===== src/rtl/sipo_word_assembler_pkg.sv =====
// Shared definitions for the serial-to-parallel word assembler and its helpers.
package sipo_word_assembler_pkg;

  // FSM state encoding.
  localparam logic ST_IDLE  = 1'b0;
  localparam logic ST_SHIFT = 1'b1;

  typedef enum logic {
    S_IDLE  = ST_IDLE,
    S_SHIFT = ST_SHIFT
  } state_e;

  // Bits needed to count 0..width inclusive.
  function automatic int count_width(input int width);
    return $clog2(width + 1);
  endfunction

endpackage


===== src/rtl/sipo_bit_counter.sv =====
// Bit counter for serial stages: clear, load-one and increment controls, with a
// terminal flag raised while the count sits at WIDTH-1 (the next capture is the last).
module sipo_bit_counter
  import sipo_word_assembler_pkg::*;
#(
  parameter int WIDTH = 8,
  parameter int CW    = count_width(WIDTH)
) (
  input  logic clk,
  input  logic reset,
  input  logic clr_i,
  input  logic load1_i,
  input  logic inc_i,
  output logic term_o
);

  logic [CW-1:0] count_q, count_d;

  // Next count: load-one wins over clear, clear wins over increment.
  always_comb begin
    count_d = count_q;
    if (load1_i) begin
      count_d = CW'(1);
    end else if (clr_i) begin
      count_d = '0;
    end else if (inc_i) begin
      count_d = count_q + CW'(1);
    end
  end

  // Count register.
  always_ff @(posedge clk or posedge reset) begin
    if (reset) begin
      count_q <= '0;
    end else begin
      count_q <= count_d;
    end
  end

  assign term_o = (count_q == CW'(WIDTH - 1));

endmodule


===== src/rtl/sipo_word_assembler.sv =====
// Assembles a WIDTH-bit word from a framed serial stream. Publishes the word with a
// one-cycle load strobe on completion and raises a sticky flag when a frame is aborted.
module sipo_word_assembler
  import sipo_word_assembler_pkg::*;
#(
  parameter int WIDTH     = 8,
  parameter bit MSB_FIRST = 1'b1
) (
  input  logic             clk,
  input  logic             reset,
  input  logic             sin,
  input  logic             sin_valid,
  input  logic             frame_start,
  output logic [WIDTH-1:0] out,
  output logic             str,
  output logic             busy,
  output logic             frame_err
);

  state_e           state_q, state_d;
  logic [WIDTH-1:0] shreg_q, shreg_d;
  logic [WIDTH-1:0] shifted;
  logic [WIDTH-1:0] out_q, out_d;
  logic             str_q, str_d;
  logic             err_q, err_d;
  logic             cnt_clr, cnt_load1, cnt_inc, cnt_term;

  // Shift register contents after capturing sin. Stale bits from an aborted or
  // completed frame need no clearing: exactly WIDTH shifts push them out.
  generate
    if (MSB_FIRST) begin : g_msb_first
      assign shifted = {shreg_q[WIDTH-2:0], sin};
    end else begin : g_lsb_first
      assign shifted = {sin, shreg_q[WIDTH-1:1]};
    end
  endgenerate

  sipo_bit_counter #(
    .WIDTH (WIDTH)
  ) u_bit_counter (
    .clk     (clk),
    .reset   (reset),
    .clr_i   (cnt_clr),
    .load1_i (cnt_load1),
    .inc_i   (cnt_inc),
    .term_o  (cnt_term)
  );

  // Next-state logic: frame start, bit capture, completion and abort.
  always_comb begin
    state_d   = state_q;
    shreg_d   = shreg_q;
    out_d     = out_q;
    str_d     = 1'b0;
    err_d     = err_q;
    cnt_clr   = 1'b0;
    cnt_load1 = 1'b0;
    cnt_inc   = 1'b0;

    // In IDLE a valid bit is only taken when it arrives with the frame marker.
    if (sin_valid && ((state_q == S_SHIFT) || frame_start)) begin
      shreg_d = shifted;
    end

    case (state_q)
      S_IDLE: begin
        if (frame_start) begin
          state_d   = S_SHIFT;
          cnt_clr   = 1'b1;
          cnt_load1 = sin_valid;
        end
      end
      S_SHIFT: begin
        if (sin_valid && cnt_term) begin
          // Last bit: publish; a coincident frame marker opens an empty new frame.
          out_d   = shifted;
          str_d   = 1'b1;
          err_d   = 1'b0;
          cnt_clr = 1'b1;
          state_d = frame_start ? S_SHIFT : S_IDLE;
        end else if (frame_start) begin
          // Abort: drop the partial word and restart, keeping a same-edge bit as bit 0.
          err_d     = 1'b1;
          cnt_clr   = 1'b1;
          cnt_load1 = sin_valid;
        end else if (sin_valid) begin
          cnt_inc = 1'b1;
        end
      end
      default: state_d = S_IDLE;
    endcase
  end

  // State and output registers.
  always_ff @(posedge clk or posedge reset) begin
    if (reset) begin
      state_q <= S_IDLE;
      shreg_q <= '0;
      out_q   <= '0;
      str_q   <= 1'b0;
      err_q   <= 1'b0;
    end else begin
      state_q <= state_d;
      shreg_q <= shreg_d;
      out_q   <= out_d;
      str_q   <= str_d;
      err_q   <= err_d;
    end
  end

  assign out       = out_q;
  assign str       = str_q;
  assign busy      = (state_q == S_SHIFT);
  assign frame_err = err_q;

endmodule


===== config.mk =====
export PLATFORM = asap7
export DESIGN_NAME = sipo_word_assembler
export DESIGN_NICKNAME = d
export VERILOG_FILES = /design/src/rtl/sipo_word_assembler_pkg.sv /design/src/rtl/sipo_bit_counter.sv /design/src/rtl/sipo_word_assembler.sv
export SDC_FILE = /design/constraint.sdc
export NUM_CORES = 1
export LEC_CHECK = 0
export ABC_AREA = 0
export BUFFER_PORTS_ARGS = -buffer_cell BUFx2_ASAP7_75t_R
export CAP_MARGIN = 20
export CORE_MARGIN = 1
export CORE_UTILIZATION = 31
export CORNER = TC
export CTS_BUF_LIST = BUFx4_ASAP7_75t_R
export CTS_CLUSTER_DIAMETER = 30
export DETAILED_ROUTE_END_ITERATION = 10
export PLACE_DENSITY = 0.52
export SLEW_MARGIN = 10
export SYNTH_ARGS = -nofsm -noshare
export SYNTH_HDL_FRONTEND = slang
export SYNTH_SLANG_ARGS = --single-unit

===== constraint.sdc =====
# times in ps, capacitances in fF
create_clock -name clk -period 210 [get_ports clk]
set_input_delay 10.5 -clock clk [delete_from_list [all_inputs] [get_ports clk]]
set_output_delay 10.5 -clock clk [all_outputs]
set_load 2 [all_outputs]

==> results.py, run 1 <==
metrics = {
    "global_route": {
        "grt_pass1_wl_um": 400,
        "grtUsageTotal_pct": 4.04,
        "grt_pass1_vias": 936,
        "grt_overflow": 0,
        "grt_max_degree": 23,
    },
    "logic_synthesis": {
        "seq_area_frac_synth_pct": 58.3,
        "synth.area.top_cells": "DFFASRHQNx1 (58%), OA21x2 (7.8%), NAND2x1 (5.5%)",
        "synth_top_area_cell": "DFFASRHQNx1",
        "synthFlopType": "DFFASRHQNx1",
        "synthCells": 91,
        "ys_types": 19,
        "synth.most_common_cell": "DFFASRHQNx1",
        "synth_area_per_cell_um2": 0.157,
        "ys_warn_count": 1,
        "synthArstFlopShare_pct": 100,
        "synth.top_cell.area_share_pct": 58.3,
        "synthTopCellsByCount": "DFFASRHQNx1 (22), INVx1 (17), OA21x2 (11)",
        "synth_area_um2": 14.3,
        "ys_ff_latch": 22,
    },
    "sta": {
        "finalSetupViolCount": 9,
        "slew_viol_final": 0,
        "slew_headroom_pct": 79.0,
        "timing.final.ws_setup_ps": -8.28,
        "hold_viol_final": 2,
        "max_freq_ghz": 4.58,
        "period_minus_slack_ps": 218,
        "finalClockSkew_ps": 2.48,
        "timing.final.crit_share_pct": 104,
        "rsz0062_at_grt": "yes",
        "worst_pin_slew_ps": 67.2,
        "fin_hold_ws_ps": -0.211,
    },
    "floorplanning": {
        "top_level_ports": 16,
        "die_x_um": 8.79,
        "die_h_um": 8.79,
        "rows": 24,
        "dieArea_um2": 77.3,
        "start_util_pct": 32.7,
        "core_area_um2": 43.7,
    },
    "detailed_routing": {
        "dr_wl_m4_um": 20,
        "drt-m2-wl_um": 90,
        "wire_per_inst_um": 1.16,
        "dr.pass1.iters": 2,
        "avgViaCountPerCell": 4.76,
        "vias": 938,
        "drc": 0,
        "wirelength_um": 228,
        "ant_nets": 0,
        "drtIter0Drc": 48,
        "wl_m3_um": 112,
    },
    "setup_path": {
        "crit_path_end": "u_bit_counter.count_q[0]",
        "r2r-start": "u_bit_counter.count_q[0]",
        "worst_setup_path_end_kind": "flop",
        "r2r_end": "u_bit_counter.count_q[0]",
        "startpoint": "u_bit_counter.count_q[0]",
        "r2r_slack_ps": -8,
        "worst_setup_path_start_kind": "flop",
        "worstSetupPathType": "reg2reg",
        "cp.arrival_ps": 267,
        "ff2ff_path_depth": 4,
        "required_ps": 259,
        "crit_fanout": 4,
    },
    "clock_network": {
        "cts_max_level": 1,
        "cts_buffers": 3,
        "clkTransAtPathRegs_ps": 23,
        "cts_num_sinks": 22,
        "cts_tree": "built",
        "insertion_delay_ps": 52,
        "clk_path_buf_depth": 2,
        "cts_root_buf": "BUFx4",
    },
    "cells_and_area": {
        "syn_to_final_growth_pct": 35.9,
        "final_area_um2": 19.4,
        "n_antenna_cell": 0,
        "final_util_pct": 44.4,
        "drive_gt1_share_pct": 44.3,
        "final_nets": 156,
    },
    "power": {
        "p_total_uw": 236,
        "ir_drop_v": 0.00292,
        "p_leak_uw": 0.0139,
        "powerDensity_nw_per_um2": 12100,
    },
    "place": {
        "io_buffers": 15,
        "place_area_um2": 18.2,
        "gp_congestion": 0.476,
        "dp_hpwl_um": 163,
        "pre_cts_ws_ps": -15.8,
    },
    "hold_path": {
        "min_path_type": "in2async",
    },
    "run": {
        "max-cap-violations": 0,
    },
    "status": {
        "violations": "hold timing, setup timing",
        "status": "finished with violations",
    },
}
## cell type report
cell class	count	area (um2)
repair inverters	1	0.0875
well taps	48	1.40
flip-flops and latches	22	8.34
clock buffers	3	0.306
fillers	236	24.3
tie cells	22	0.962
inverters	18	0.860
repair buffers	35	2.74
multi-input cells	48	4.74
## placed cells by master, fill, tap and decap left out, drive strengths merged
cell and n:
AND2 8, AND3 1, AO21 4, AO32 1
AOI21 6, BUF 38, DFFASRHQN 22, INV 19
NAND2 9, OA21 11, OA211 1, OR2 2
OR3 2, OR4 1, OR5 1, TIEHI 22
XNOR2 1
## worst max-delay path: stages (launching register included)
cell         delay (ps)
DFFASRHQNx1          63
OR2x2                28
OR5x2                67
BUFx3                28
AO32x1               28
## layer usage
layer	share of wire [%]	vias to the layer above	global-route usage, %
M1	-	380	-
M2	39	515	8.91
M3	49	36	7.83
M4	8.8	7	1.66
M5	1.8	0	1.35
M6	0	0	0
M7	0	-	0
## sequential cells by signal, summed over array words and instances (netlist names)
name,flops
shreg_q,7
str,1
frame_err,1
out,8
u_bit_counter.count_q,4
busy,1
## logic make-up (layout without fill, tap and decap cells)
| logic type | Yosys count | count (layout) | share of synthesized area (%) |
|---|---|---|---|
| compound gates | 23 | 23 | 16.8 |
| xor+xnor | 1 | 1 | 1.12 |
| buf+inv | 20 | 57 | 8.26 |
| flops | 22 | 22 | 58.3 |
| other cells | 1 | 22 | 0.306 |
| simple gates | 24 | 24 | 15.2 |
## power by group
group | switching (uW) | total, uW | leakage [uW] | internal [uW]
registers | 8.17 | 124 | 0.00398 | 116
logic | 24.6 | 50.5 | 0.00952 | 25.9
clock network | 35.3 | 61.4 | 0.000358 | 26.2
## worst min-delay path by stage
| stage | endpoint | slack (ps) | cells after the start |
|---|---|---|---|
| 2_1_floorplan | busy | 16 | 1 |
| 3_3_place_gp | shreg_q[0] | 39 | 2 |
| 3_5_place_dp | shreg_q[0] | 40 | 2 |
| 4_1_cts | u_bit_counter.count_q[1] | 0.3 | 4 |
| 5_1_grt | shreg_q[5] | 2 | 4 |
| 6_report | shreg_q[5] | -0.2 | 4 |
## per-stage QoR
stage,std cells,setup TNS [ps]
2_1_floorplan,112,-178
3_3_place_gp,182,-122
3_5_place_dp,182,-133
4_1_cts,195,-70.0
5_1_grt,197,-100
6_report,197,-58.0
## repair_timing
action,4_1_cts,5_1_grt
gates cloned,1,0
pin swaps,1,5
endpoints found under the setup margin,11,12
endpoints found under the hold margin,29,0
setup buffers,2,2
hold buffers,7,0
gates resized for setup,2,1
(Power assumes the default switching activity.)
==> run 2, diff against run 1 <==
- GPL_TIMING_DRIVEN: not set -> 0
==> results.py, run 2 (synthesis results as in run 1) <==
metrics = {
    "cells_and_area": {
        "stdcell_count": 191,
        "nFillCells": 233,
        "mostFrequentLayoutCells": "BUFx2 (22), DFFASRHQNx1 (22), TIEHIx1 (22)",
        "largest_reg_flops": 8,
        "drive_gt1_share_pct": 41.3,
        "final_util_pct": 43.8,
        "syn_to_final_growth_pct": 34.0,
        "n_antenna_cell": 0,
        "final_nets": 149,
    },
    "place": {
        "dp_hpwl_um": 159,
        "io_buffers": 15,
        "pre_cts_ws_ps": -37.2,
        "placed_cells": 175,
        "gp_congestion": 0.474,
    },
    "setup_path": {
        "worst_setup_path_end_kind": "flop",
        "r2r_slack_ps": -16,
        "r2r-start": "u_bit_counter.count_q[0]",
        "cp.arrival_ps": 263,
        "worst_setup_path_start_kind": "flop",
        "crit_fanout": 5,
        "critPathMaxStageDelay_ps": 66,
        "worstSetupPathType": "reg2reg",
        "cp_num_buf_inv": 2,
        "r2r_end": "out[6]",
        "required_ps": 247,
        "cp_cell_sequence": "OR2x2 -> OR5x2 -> INVx5 -> BUFx12f -> OA21x2",
        "cp_top_family": "simple AND/OR/NAND/NOR gates",
        "cp_slowest_cell": "DFFASRHQNx1",
        "ff2ff_path_depth": 5,
    },
    "detailed_routing": {
        "drtIter0Drc": 5,
        "vias": 887,
        "ant_nets": 0,
        "avgViaCountPerCell": 4.64,
        "drc": 0,
        "dr.pass1.iters": 2,
        "wire_per_inst_um": 1.16,
        "wirelength_um": 221,
    },
    "sta": {
        "tns_ps": -123,
        "hold_viol_final": 4,
        "rsz0062_at_grt": "yes",
        "finalClockSkew_ps": 3.22,
        "slew_viol_final": 0,
        "timing.final.crit_share_pct": 108,
        "slew_headroom_pct": 41.9,
        "period_minus_slack_ps": 226,
        "max_freq_ghz": 4.42,
        "worst_pin_slew_ps": 186,
        "fin_hold_ws_ps": -2.43,
        "finalSetupViolCount": 9,
        "timing.final.ws_setup_ps": -16.3,
    },
    "status": {
        "status": "finished with violations",
        "violations": "hold timing, setup timing",
    },
    "floorplanning": {
        "dieArea_um2": 77.3,
        "core_area_um2": 43.7,
        "rows": 24,
        "top_level_ports": 16,
        "die_x_um": 8.79,
        "start_util_pct": 32.7,
        "die_h_um": 8.79,
    },
    "hold_path": {
        "min_path_type": "in2async",
    },
    "clock_network": {
        "cts_num_sinks": 22,
        "insertion_delay_ps": 53,
        "cts_max_level": 1,
        "cts_tree": "built",
        "clkTransAtPathRegs_ps": 25,
        "clk_path_buf_depth": 2,
        "cts_root_buf": "BUFx4",
        "cts_buffers": 3,
    },
    "global_route": {
        "grt_max_degree": 23,
        "grt.m3_usage_pct": 7.63,
        "grt_pass1_wl_um": 387,
        "use_m4_pct": 1.77,
        "grtUsagem2_pct": 8.54,
        "grt_overflow": 0,
        "grt_pass1_vias": 902,
        "grt.busiest_layer": "M2",
        "grtUsageTotal_pct": 3.97,
    },
    "power": {
        "p_leak_uw": 0.0139,
        "ir_drop_v": 0.00243,
        "powerDensity_nw_per_um2": 12400,
    },
    "run": {
        "max-cap-violations": 0,
    },
}
[run 2: changes by cell type in the layout (fill, tap and decap cells not counted)]
cell and delta:
BUFx12f +1, BUFx3 -9, BUFx6f +2, INVx1 +1, INVx2 -1, INVx3 +1
INVx4 -1
[run 2: what timing repair did]
action                     in CTS  in global routing
setup buffers                   5                  0
hold buffers                    6                  0
gates resized for setup         2                  0
pin swaps                       3                  4
gates cloned                    1                  0
setup endpoints to repair       9                 12
hold endpoints to repair        7                  0
[run 2: stage by stage]
step / area, um2 / total power (uW)
final: 19.2 / 238
after global routing: 19.2 / 247
after detailed placement: 17.7 / 171
after global placement: 17.7 / 170
after CTS: 19.2 / 241
after floorplan: 15.2 / 159
[run 2: worst max-delay path by stage]
stage / start / endpoint / slack, ps / cells after the start
2_1_floorplan: u_bit_counter.count_q[0] / out[0] / -22 / 5
3_3_place_gp: u_bit_counter.count_q[0] / out[0] / -35 / 5
3_5_place_dp: u_bit_counter.count_q[0] / out[0] / -37 / 5
4_1_cts: u_bit_counter.count_q[0] / out[6] / -22 / 5
5_1_grt: u_bit_counter.count_q[0] / out[5] / -21 / 5
6_report: u_bit_counter.count_q[0] / out[6] / -16 / 5
[run 2: final cells by class]
| cell class | instances | area [um2] | share of cell area (%) |
|---|---|---|---|
| Clock inverter | 1 | 0.0729 | 0.380 |
| Timing Repair Buffer | 27 | 2.17 | 11.3 |
| Clock buffer | 3 | 0.306 | 1.60 |
| Sequential cell | 22 | 8.34 | 43.5 |
| Multi-Input combinational cell | 48 | 4.74 | 24.7 |
| Inverter | 18 | 0.846 | 4.41 |
| Tap cell | 48 | 1.40 | 7.30 |
| Tie cell | 22 | 0.962 | 5.02 |
| Buffer | 2 | 0.335 | 1.75 |
[run 2: layer usage]
layer | wire length (um) | vias to the layer above
M1 | - | 367
M2 | 88 | 487
M3 | 108 | 26
M4 | 18 | 7
M5 | 5 | 0
M6 | 0 | 0
M7 | 0 | -
[run 2: power by group]
group	leakage, uW	internal [uW]	switching, uW
Combinational	0.00951	23.5	23.6
Clock	0.000435	28.0	38.4
Sequential	0.00398	116	8.41
Total	0.0139	167	70.4
[run 2: worst reg2reg max path: cells and delay by family (launching register included)]
| family | cells | stage delay, ps |
|---|---|---|
| buffers and inverters | 2 | 35 |
| and+or+nand+nor | 2 | 89 |
| DFF | 1 | 66 |
| AOI/OAI and AO/OA | 1 | 20 |
